**src/rtl/neuron_pkg.sv**
```systemverilog
// neuron_pkg: shared constants, sequencer state type and the W-bit accumulate helper.
// Build option: define NEURON_SAT_EN to make every accumulate saturate instead of wrap.
package neuron_pkg;

    localparam int unsigned W_DEF           = 20;
    localparam int unsigned N_IN_DEF        = 9;
    localparam int unsigned ROWS_PER_NEURON = N_IN_DEF + 1;

    typedef enum logic [1:0] {
        IDLE = 2'd0,
        RUN  = 2'd1,
        EMIT = 2'd2,
        DONE = 2'd3
    } state_e;

`ifdef NEURON_SAT_EN
    localparam logic signed [W_DEF-1:0] ACC_MAX = {1'b0, {(W_DEF-1){1'b1}}};
    localparam logic signed [W_DEF-1:0] ACC_MIN = {1'b1, {(W_DEF-1){1'b0}}};
`endif

    // Two's-complement add; clamps on signed overflow when saturation is built in.
    function automatic logic signed [W_DEF-1:0] sat_add(
        input logic signed [W_DEF-1:0] a,
        input logic signed [W_DEF-1:0] b
    );
        logic signed [W_DEF-1:0] sum;
        sum = a + b;
`ifdef NEURON_SAT_EN
        if ((a[W_DEF-1] == b[W_DEF-1]) && (sum[W_DEF-1] != a[W_DEF-1])) begin
            sum = a[W_DEF-1] ? ACC_MIN : ACC_MAX;
        end
`endif
        return sum;
    endfunction

endpackage

```
**src/rtl/neuron_acc.sv**
```systemverilog
// neuron_acc: registered W-bit accumulator with synchronous clear and a pixel-gated add.
// Build option: NEURON_SAT_EN (through sat_add) selects saturating accumulation.
module neuron_acc
    import neuron_pkg::*;
(
    input  logic                    clk,
    input  logic                    rst,
    input  logic                    clr,
    input  logic                    en,
    input  logic                    add_gate,
    input  logic signed [W_DEF-1:0] din,
    output logic signed [W_DEF-1:0] acc
);

    logic signed [W_DEF-1:0] acc_q;
    logic signed [W_DEF-1:0] acc_d;

    // Clear wins over add; an add happens only when enabled and its pixel is set.
    always_comb begin
        acc_d = acc_q;
        if (clr) begin
            acc_d = '0;
        end else if (en && add_gate) begin
            acc_d = sat_add(acc_q, din);
        end
    end

    // Accumulator register.
    always_ff @(posedge clk) begin
        if (rst) begin
            acc_q <= '0;
        end else begin
            acc_q <= acc_d;
        end
    end

    assign acc = acc_q;

endmodule

```
**src/rtl/neuron_seq.sv**
```systemverilog
// neuron_seq: evaluates N_NEURONS binary-pixel neurons serially on one accumulator,
// streaming weights/bias from a 1-cycle-latency ROM and emitting each result on valid/ready.
// Build option: NEURON_SAT_EN selects saturating accumulation (default wraps).
module neuron_seq
    import neuron_pkg::*;
#(
    parameter  int unsigned N_NEURONS = 4,
    parameter  int unsigned N_IN      = N_IN_DEF,
    // Datapath width is tied to the package accumulate helper.
    localparam int unsigned W         = W_DEF,
    localparam int unsigned AW        = $clog2(N_NEURONS * (N_IN + 1)),
    localparam int unsigned NW        = (N_NEURONS > 1) ? $clog2(N_NEURONS) : 1
) (
    input  logic                clk,
    input  logic                rst,
    input  logic                start,
    input  logic [N_IN-1:0]     pix,
    output logic                busy,
    output logic                w_en,
    output logic [AW-1:0]       w_addr,
    input  logic signed [W-1:0] w_data,
    output logic                d_valid,
    input  logic                d_ready,
    output logic signed [W-1:0] d_out,
    output logic [NW-1:0]       d_idx,
    output logic                done
);

    // k walks 0..N_IN+1 inside RUN: N_IN+1 issue cycles then one bias-return cycle.
    localparam int unsigned KW     = $clog2(N_IN + 2);
    localparam logic [KW-1:0] K_LAST = KW'(N_IN + 1);
    localparam logic [KW-1:0] K_BIAS = KW'(N_IN);
    localparam logic [NW-1:0] N_LAST = NW'(N_NEURONS - 1);
    localparam logic [AW-1:0] ROWS_A = AW'(N_IN + 1);

    state_e               state_q, state_d;
    logic [KW-1:0]        k_q, k_d;
    logic [NW-1:0]        n_q, n_d;
    logic [N_IN-1:0]      pix_q, pix_d;

    logic                 w_en_q, w_en_d;
    logic [AW-1:0]        w_addr_q, w_addr_d;
    logic                 d_valid_q, d_valid_d;
    logic signed [W-1:0]  d_out_q, d_out_d;
    logic [NW-1:0]        d_idx_q, d_idx_d;
    logic                 busy_q, busy_d;
    logic                 done_q, done_d;

    logic                 hs;
    logic                 acc_clr;
    logic                 acc_en;
    logic                 pix_gate;
    logic signed [W-1:0]  acc;

    assign hs = d_valid_q && d_ready;

    // State and output registers.
    always_ff @(posedge clk) begin
        if (rst) begin
            state_q   <= IDLE;
            k_q       <= '0;
            n_q       <= '0;
            pix_q     <= '0;
            w_en_q    <= 1'b0;
            w_addr_q  <= '0;
            d_valid_q <= 1'b0;
            d_out_q   <= '0;
            d_idx_q   <= '0;
            busy_q    <= 1'b0;
            done_q    <= 1'b0;
        end else begin
            state_q   <= state_d;
            k_q       <= k_d;
            n_q       <= n_d;
            pix_q     <= pix_d;
            w_en_q    <= w_en_d;
            w_addr_q  <= w_addr_d;
            d_valid_q <= d_valid_d;
            d_out_q   <= d_out_d;
            d_idx_q   <= d_idx_d;
            busy_q    <= busy_d;
            done_q    <= done_d;
        end
    end

    // Next-state: frame sequencing, step counter, neuron counter and pixel capture.
    always_comb begin
        state_d = state_q;
        k_d     = k_q;
        n_d     = n_q;
        pix_d   = pix_q;
        case (state_q)
            IDLE: begin
                if (start) begin
                    state_d = RUN;
                    k_d     = '0;
                    n_d     = '0;
                    pix_d   = pix;
                end
            end
            RUN: begin
                if (k_q == K_LAST) begin
                    state_d = EMIT;
                end else begin
                    k_d = k_q + KW'(1);
                end
            end
            EMIT: begin
                if (hs) begin
                    if (n_q == N_LAST) begin
                        state_d = DONE;
                    end else begin
                        state_d = RUN;
                        n_d     = n_q + NW'(1);
                        k_d     = '0;
                    end
                end
            end
            DONE: begin
                state_d = IDLE;
            end
            default: begin
                state_d = IDLE;
            end
        endcase
    end

    // Pixel select: data returning at step k is weight k-1, gated by pix[k-1].
    always_comb begin
        pix_gate = 1'b0;
        for (int unsigned i = 0; i < N_IN; i++) begin
            if (k_q == KW'(i + 1)) begin
                pix_gate = pix_q[i];
            end
        end
    end

    assign acc_clr = ((state_q == IDLE) && start) || hs;
    assign acc_en  = (state_q == RUN) && (k_q != '0) && (k_q != K_LAST);

    neuron_acc u_acc (
        .clk      (clk),
        .rst      (rst),
        .clr      (acc_clr),
        .en       (acc_en),
        .add_gate (pix_gate),
        .din      (w_data),
        .acc      (acc)
    );

    // Outputs: ROM issue for the coming step, result capture on the bias cycle, status flags.
    always_comb begin
        w_en_d    = (state_d == RUN) && (k_d <= K_BIAS);
        w_addr_d  = w_addr_q;
        d_out_d   = d_out_q;
        d_idx_d   = d_idx_q;
        d_valid_d = (state_d == EMIT);
        busy_d    = (state_d != IDLE);
        done_d    = (state_d == DONE);
        if (w_en_d) begin
            w_addr_d = AW'(n_d) * ROWS_A + AW'(k_d);
        end
        if ((state_q == RUN) && (k_q == K_LAST)) begin
            d_out_d = sat_add(acc, w_data);
            d_idx_d = n_q;
        end
    end

    assign busy    = busy_q;
    assign w_en    = w_en_q;
    assign w_addr  = w_addr_q;
    assign d_valid = d_valid_q;
    assign d_out   = d_out_q;
    assign d_idx   = d_idx_q;
    assign done    = done_q;

endmodule
```
**config.mk**
```make
export PLATFORM = asap7
export DESIGN_NAME = neuron_seq
export DESIGN_NICKNAME = d
export VERILOG_FILES = /design/src/rtl/neuron_pkg.sv /design/src/rtl/neuron_acc.sv /design/src/rtl/neuron_seq.sv
export SDC_FILE = /design/constraint.sdc
export NUM_CORES = 1
export LEC_CHECK = 0
export BUFFER_PORTS_ARGS = -buffer_cell BUFx4_ASAP7_75t_R
export CAP_MARGIN = 10
export CORE_MARGIN = 1
export CORE_UTILIZATION = 56
export CORNER = TC
export DETAILED_ROUTE_END_ITERATION = 12
export PLACE_DENSITY_LB_ADDON = 0.05
export RECOVER_POWER = 100
export SLEW_MARGIN = 15
export SYNTH_ARGS = -nofsm -noshare
export SYNTH_HDL_FRONTEND = slang
export SYNTH_SLANG_ARGS = --single-unit
```
**constraint.sdc**
```tcl
# times in ps, capacitances in fF
create_clock -name clk -period 790 [get_ports clk]
set_input_delay 39.5 -clock clk [delete_from_list [all_inputs] [get_ports clk]]
set_output_delay 39.5 -clock clk [all_outputs]
set_load 5 [all_outputs]
```
== Word level (Yosys, flattened, before mapping) ==
Index checks and enable logic that the tools add are counted.
Widths: inputs -> output; s select.

* Memory bits (read-only): 0
* Memories: 0
* Bits in latches: 0
* Input port bits: 33
* Register bits: 69
* Bits in writable memories: 0
* Output and inout bits: 32

* Eq/ne operators: 18
* Mux-type cells: 23
* Shift-type cells: 0
* Multiply operators: 1
* Magnitude comparators: 1
* Add/subtract/negate cells: 4
* Reduce and logical (&&, ||, !) cells: 13
* Div/mod/pow operators: 0
* Bitwise gates (word level): 0

{| class="wikitable"
|+ Operator list
! operator !! count
|-
| $add 20x20->20 || 1
|-
| $eq 4x3->1 const B || 4
|-
| $mux 4 || 4
|-
| $mux 2 || 7
|-
| $eq 4x4->1 const B || 3
|-
| $pmux 4 s3 || 1
|-
| $eq 2x2->1 const B || 5
|-
| $mux 1 || 9
|-
| $eq 4x2->1 const B || 2
|-
| $pmux 2 s4 || 1
|-
| $logic_and 1x1->1 || 7
|-
| $add 6x4->6 || 1
|-
| $mul 2x3->5 const B || 1
|-
| $add 4x1->4 const B || 1
|-
| $eq 2x1->1 const B || 2
|-
| $eq 4x1->1 const B || 1
|-
| $le 4x4->1 const B || 1
|-
| $ne 4x4->1 const B || 1
|-
| $pmux 2 s2 || 1
|-
| $reduce_bool 4->1 || 1
|-
| $add 2x1->2 const B || 1
|-
| $logic_not 2->1 || 1
|-
| $reduce_and 2->1 || 1
|-
| $reduce_bool 2->1 || 1
|-
| 2 further kinds || 2
|}

== Longest topological paths before layout ==
Gate-level depths: netlist of the first run.

* Word-level depth: 11
* Mapped depth: 11
* Gate-level depth less buffers: 11

== Modules after synthesis ==
A second synthesis of the first run with hierarchy kept.

* Cells, all modules: 707
* Area, all modules: 85.716 um2

{| class="wikitable"
|+ Modules (own cells, without submodules)
! module !! cells an instance !! times used !! area each (um2)
|-
| neuron_seq || 419 || 1 || 52.109
|-
| neuron_acc || 288 || 1 || 33.607
|}

== Least setup slack after synthesis of the first run ==
Ideal clock, no wire load.

* Kind: register -> register
* Start: register u_acc.acc_q[3], in the netlist u_acc.acc[3]
* End: register d_out_q[13], in the netlist d_out[13]
* Data required time: 772.8 ps
* Data arrival time: 346.5 ps
* Cell stages (with the launch flop): 11
* Path buffers: 1
* Slack: 426.4 ps
* Cells stage by stage: DFFHQNx1 XNOR2x2 AND2x2 AND2x2 AO221x1 BUFx6f AO221x2 AO221x2 XOR2x2 AO21x1 AND2x2

* Longest elaborated chain between the ends: 1

{| class="wikitable"
|+ Ends and longest elaborated chain
! item !! line !! text
|-
| from (decl) || neuron_acc.sv:15 || <nowiki>logic signed [W_DEF-1:0] acc_q;</nowiki>
|-
| from (signal assigned) || neuron_acc.sv:31 || <nowiki>acc_q <= '0;</nowiki>
|-
| from (signal assigned) || neuron_acc.sv:33 || <nowiki>acc_q <= acc_d;</nowiki>
|-
| $add 20x20->20 || neuron_pkg.sv:27 || <nowiki>sum = a + b;</nowiki>
|-
| to (signal assigned) || neuron_seq.sv:79 || <nowiki>d_out_q <= d_out_d;</nowiki>
|-
| to (decl) || neuron_seq.sv:44 || <nowiki>logic signed [W-1:0] d_out_q, d_out_d;</nowiki>
|}

No other way between the ends.
A chain may end at the register's enable or synchronous reset.

== Final worst setup path of the first run ==
* Start: register k_q[0]
* End: register u_acc.acc_q[18], in the netlist u_acc.acc[18]

* Longest elaborated chain between the ends: 11

{| class="wikitable"
|+ Ends and longest elaborated chain
! item !! line !! text
|-
| from (decl) || neuron_seq.sv:37 || <nowiki>logic [KW-1:0] k_q, k_d;</nowiki>
|-
| from (signal assigned) || neuron_seq.sv:73 || <nowiki>k_q <= k_d;</nowiki>
|-
| $eq 4x1->1 || neuron_seq.sv:132 || <nowiki>if (k_q == KW'(i + 1)) begin</nowiki>
|-
| $mux 1 (9 in a row) || neuron_seq.sv:132 ||
|-
| $logic_and 1x1->1 (*) || neuron_acc.sv:23 || <nowiki>end else if (en && add_gate) begin</nowiki>
|}

Every way passes the cells marked *; elsewhere a longest branch is shown, timed or not.

==> results.json, run 1 <==
{
  "finalMaxSlewViolations": 0,
  "fin_ws_ps": 331,
  "reg2reg_from": "k_q[0]",
  "drt-vias-per-instance": 7.11,
  "synthFlopType": "DFFHQNx1",
  "die_x_um": 12.9,
  "clockRootBuffer": "BUFx4",
  "hold-path-endpoint": "w_addr[5]",
  "rsz0062_at_grt": "no",
  "drt-initial-drc-count": 96,
  "layout.nets": 617,
  "placed_cells": 649,
  "regToRegSetupSlack_ps": 331,
  "port_buffers": 64,
  "cts_max_path_buffers": 2,
  "m3_usage": 0.188,
  "syn_inst": 535,
  "critPathMaxFanout": 22,
  "start_kind": "register",
  "yosysSeqAreaShare": 0.305,
  "ys_types": 40,
  "yosys.area.top_type_share": 0.305,
  "min_period_over_period": 0.581,
  "period_needed_ps": 459,
  "yosys_warnings": 1,
  "vdd_drop_max_mv": 2.48,
  "clk_pin_slew_ps": 22,
  "synth_top_area_cell": "DFFHQNx1",
  "min_path_type": "input port to register",
  "rows": 39,
  "wire_per_inst_um": 1.90,
  "worstSetupEndpointType": "register",
  "worst_ep_arrival_time_ps": 511,
  "dp_hpwl_um": 956,
  "die_h_um": 12.9,
  "grt_pass1_wl_um": 2030,
  "holdPathStages": 2,
  "nFillCells": 617,
  "synth-seq-cells": 69,
  "place_ws_ps": 335,
  "path_class": "register to register",
  "grt_use_total": 0.0951,
  "antenna_left": 0,
  "fin_tns_setup_ps": 0,
  "clk_latency_ps": 64,
  "fin_worst_skew_ps": 4.12,
  "drt_first_pass_iters": 6,
  "syn_area_sq_um": 65.9,
  "postCtsHoldBufs": 0,
  "core-area_sq_um": 114,
  "postCtsSetupBuffers": 0,
  "syn-num-nets": 570,
  "hold_path.startpoint": "rst",
  "r2r_cells": 9,
  "synth-async-reset-ratio": 0,
  "fin_cells": 665,
  "slew-limit-headroom": 0.360,
  "syn_avg_cell_area_sq_um": 0.123,
  "diodes": 0,
  "rr_endpoint": "u_acc.acc[18]",
  "cts_tree": "built",
  "gr-total-overflow": 0,
  "setup_viol": 0,
  "first_global_vias": 4399,
  "cts.sinks": 69,
  "dieArea_sq_um": 165,
  "htree_levels": 3,
  "io_pins": 65,
  "regArea_sq_um": 20.1,
  "drt-total-wl_um": 1270,
  "layout-drive-gt1-share": 0.438,
  "num_vias": 4729,
  "maxCapViolations": 0,
  "cts.repair.resized": 0,
  "max_slew.worst_pin.slew_ps": 205,
  "busiest_layer": "M2",
  "required_ps": 842,
  "synth.area.top_cells": "DFFHQNx1, OA211x2, XNOR2x2",
  "cellPowerDensity_nw_per_um2": 3130,
  "grt_max_degree": 34,
  "start_util": 0.580,
  "syn_to_final_growth_pct": 12.9,
  "finalHoldViolations": 0,
  "fmax_ghz": 2.18,
  "cts_buffers": 9,
  "status": "finished clean",
  "p_leak_nw": 73.6,
  "m2_usage": 0.218,
  "multi_input_area_sq_um": 40.0,
  "routabilityCongestion": 0.542,
  "use_m4": 0.0319,
  "utilization": 0.654,
  "drc": 0
}
## sequential cells by signal (all words and copies together) (netlist names)
name       flops
busy           1
d_idx          2
d_out         20
d_valid        1
done           1
k_q            4
n_q            2
pix_q          9
state_q        2
u_acc.acc     20
w_addr         6
w_en           1
## worst max-delay path by stage
stage | startpoint | end | slack (ps)
3_3_place_gp | k_q[0] | u_acc.acc[18] | 342
5_1_grt | k_q[0] | u_acc.acc[18] | 321
6_report | k_q[0] | u_acc.acc[18] | 331
4_1_cts | k_q[0] | u_acc.acc[18] | 335
2_1_floorplan | u_acc.acc[3] | d_out[13] | 426
3_5_place_dp | k_q[0] | u_acc.acc[18] | 335
## cell usage after synthesis, drive strengths merged, types with 11 or more instances
| master | count |
|---|---|
| MAJ | 11 |
| OR3 | 15 |
| AO21 | 47 |
| XNOR2 | 37 |
| OA21 | 23 |
| INV | 76 |
| BUF | 28 |
| AND3 | 21 |
| NOR2 | 17 |
| AND2 | 34 |
| OA211 | 45 |
| AOI21 | 15 |
| DFFHQN | 69 |
| NAND2 | 36 |
## power breakdown
part	switching (mW)	internal, mW	total (mW)
registers	0.00240	0.106	0.109
clock network	0.0375	0.0488	0.0863
logic	0.0188	0.0189	0.0377
## through the flow
| stage | hold slack (ps) | total power [mW] | cell area (sq um) |
|---|---|---|---|
| 6_report | 9.41 | 0.233 | 74.4 |
| 5_1_grt | 5.59 | 0.239 | 74.4 |
| 3_5_place_dp | 60.0 | 0.151 | 72.3 |
| 4_1_cts | 7.60 | 0.234 | 74.4 |
| 3_3_place_gp | 59.2 | 0.150 | 72.3 |
| 2_1_floorplan | 56.5 | 0.142 | 65.9 |
## cells in the final DEF, fill, tap and decap left out, types with 3 or more instances in the layout
master / n
INVx1: 74
BUFx4: 73
DFFHQNx1: 69
AO21x1: 47
OA211x2: 45
NAND2x1: 36
AND2x2: 34
XNOR2x2: 32
OA21x2: 23
AND3x1: 20
NOR2x1: 17
OR3x1: 15
AOI21x1: 15
XOR2x2: 10
OR2x2: 9
MAJx2: 8
OAI21x1: 7
OR4x1: 5
XNOR2x1: 5
AO221x1: 4
AOI211x1: 4
AO221x2: 3
MAJx3: 3
## layer usage
metal | wire length [um] | vias up
M4 | 95 | 52
M5 | 35 | 3
M7 | 0 | -
M2 | 507 | 2559
M1 | - | 1888
M3 | 624 | 227
M6 | 3 | 0
## cell families after synthesis
family / count (synthesis) / share of synthesized area
AOI/OAI and AO/OA: 157 / 0.264
adders and majority gates: 13 / 0.0287
DFF: 69 / 0.305
buffers and inverters: 104 / 0.0876
xor gates and xnor gates: 47 / 0.115
and+or+nand+nor: 145 / 0.199
## critical path, cell delays in order (launching register included)
cell	delay (ps)
DFFHQNx1	93
INVx1	35
OA211x2	48
OR3x1	36
AND3x1	82
AND2x2	50
OA211x2	38
AO31x2	23
XNOR2x1	11
AND2x2	22
## layout make-up
cell class              instances  area share
inverters                      76      0.0451
clock inverters                 1    0.000980
repair buffers                 64      0.0878
well taps                      78      0.0306
flip-flops and latches         69       0.270
clock buffers                  15      0.0272
multi-input cells             362       0.538
Note: power is estimated with default switching activity, not from simulation.
==> run 2: changes to the inputs <==
Settings changed: CORE_UTILIZATION 56 to 53.
Clock period 790 ps to 390 ps, I/O delays scaled along.
==> results.json, run 2 (synthesized netlist as in run 1, its figures left out) <==
{
  "htree_levels": 3,
  "clkPwrFrac": 0.367,
  "rows": 41,
  "clockRootBuffer": "BUFx4",
  "hold-path-endpoint": "w_addr[5]",
  "gr-total-overflow": 0,
  "routabilityCongestion": 0.528,
  "antenna_left": 0,
  "grt_max_degree": 33,
  "finalHoldViolations": 0,
  "min_path_type": "input port to register",
  "core-area_sq_um": 123,
  "cts.sinks": 69,
  "clk_latency_ps": 63,
  "first_global_vias": 4626,
  "drt_first_pass_iters": 4,
  "pwr-share-comb": 0.171,
  "slew-limit-headroom": 0.584,
  "fin_ws_ps": 21.6,
  "p_sw_frac": 0.251,
  "maxCapViolations": 0,
  "vdd_drop_max_mv": 4.11,
  "dieArea_sq_um": 173,
  "port_buffers": 64,
  "rsz0062_at_grt": "no",
  "place_ws_ps": 28.2,
  "start_util": 0.535,
  "drt-total-wl_um": 1290,
  "holdPathStages": 3,
  "max_slew.worst_pin.slew_ps": 133,
  "status": "finished clean",
  "p_total_mw": 0.474,
  "grt_pass1_wl_um": 2100,
  "drc": 0,
  "min_period_over_period": 0.945,
  "start_kind": "register",
  "seq_power_share": 0.462,
  "wire_per_inst_um": 1.85,
  "syn_to_final_growth_pct": 16.5,
  "io_pins": 65,
  "r2r_cells": 10,
  "cellPowerDensity_nw_per_um2": 6170,
  "regToRegSetupSlack_ps": 22,
  "required_ps": 439,
  "rr_endpoint": "w_addr[5]",
  "fin_tns_setup_ps": 0,
  "drt-vias-per-instance": 6.95,
  "worstSetupEndpointType": "register",
  "power.switching_mw": 0.119,
  "fmax_ghz": 2.71,
  "path_class": "register to register",
  "drt-initial-drc-count": 101,
  "hold_path.startpoint": "rst",
  "cts_buffers": 9,
  "diodes": 0,
  "fin_worst_skew_ps": 3.82,
  "cts_tree": "built",
  "dp_hpwl_um": 972,
  "p_leak_nw": 77.0,
  "layout_common_cells": "INVx1, BUFx4, DFFHQNx1, AO21x1, OA211x2",
  "worst_ep_arrival_time_ps": 417,
  "die_x_um": 13.2,
  "finalMaxSlewViolations": 0,
  "cts_max_path_buffers": 2,
  "layout_commonest_cell": "INVx1",
  "setup_viol": 0,
  "cts.repair.resized": 0,
  "layout-drive-gt1-share": 0.465,
  "reg2reg_from": "state_q[1]",
  "clk_pin_slew_ps": 22,
  "critPathMaxFanout": 8,
  "fin_hold_ws_ps": 5.25,
  "grt_use_total": 0.0929,
  "intPower_mw": 0.355,
  "period_needed_ps": 368,
  "layout.nets": 647,
  "die_h_um": 13.2,
  "num_vias": 4856
}
## run 2: cell types whose count changed in the layout (fill, tap and decap cells not counted)
cell,delta
BUFx2,+23
BUFx3,+7
## run 2: worst max-delay path: stages (launching register included)
cell and delay (ps):
DFFHQNx1 64, BUFx2 36, NAND2x1 12, OA21x2 28, OA211x2 37, AO21x1 38, AO21x1 28, OA211x2 36
OA21x2 27, OR3x1 34, AOI21x1 14
## run 2: power groups by stage
stage | clock, mW | sequential [mW] | combinational (mW)
after floorplan | 0 | 0.227 | 0.0606
after global placement | 0 | 0.228 | 0.0792
after detailed placement | 0 | 0.228 | 0.0796
after CTS | 0.177 | 0.219 | 0.0817
after global routing | 0.184 | 0.219 | 0.0846
final | 0.174 | 0.219 | 0.0808
## run 2: metrics by stage
step,utilization,area (sq um),cells
finish,0.624,76.8,699
global route,0.624,76.8,699
CTS,0.625,77.0,699
detailed placement,0.602,74.1,672
global placement,0.602,74.1,672
floorplan,-,65.9,535
## run 2: worst max path at each step
| stage | start | endpoint | slack [ps] | cells after the start |
|---|---|---|---|---|
| global placement | state_q[1] | w_addr[5] | 31 | 10 |
| detailed placement | state_q[1] | w_addr[5] | 28 | 10 |
| finish | state_q[1] | w_addr[5] | 22 | 10 |
| CTS | u_acc.acc[1] | u_acc.acc[14] | 27 | 10 |
| global route | state_q[1] | w_addr[5] | 12 | 10 |
| floorplan | u_acc.acc[3] | d_out[13] | 26 | 10 |
## run 2: per-layer routing
layer  routed length, um  GRT usage  vias to the layer above
M3                   658      0.198                      243
M2                   494      0.194                     2608
M7                     0          0                        -
M1                     -          -                     1946
M5                    53     0.0396                        0
M4                    86     0.0207                       59
M6                     0          0                        0
## run 2: what timing repair did
action,4_1_cts,5_1_grt
hold buffers,11,0
setup buffers,0,0
endpoints found under the hold margin,20,0
## run 2: layout make-up
class,count,area [sq um]
Clock buffer,15,2.03
Clock inverter,1,0.0729
Fill cell,700,46.3
Inverter,76,3.35
Multi-Input combinational cell,362,40.0
Sequential cell,69,20.1
Tap cell,82,2.39
Timing Repair Buffer,94,8.82
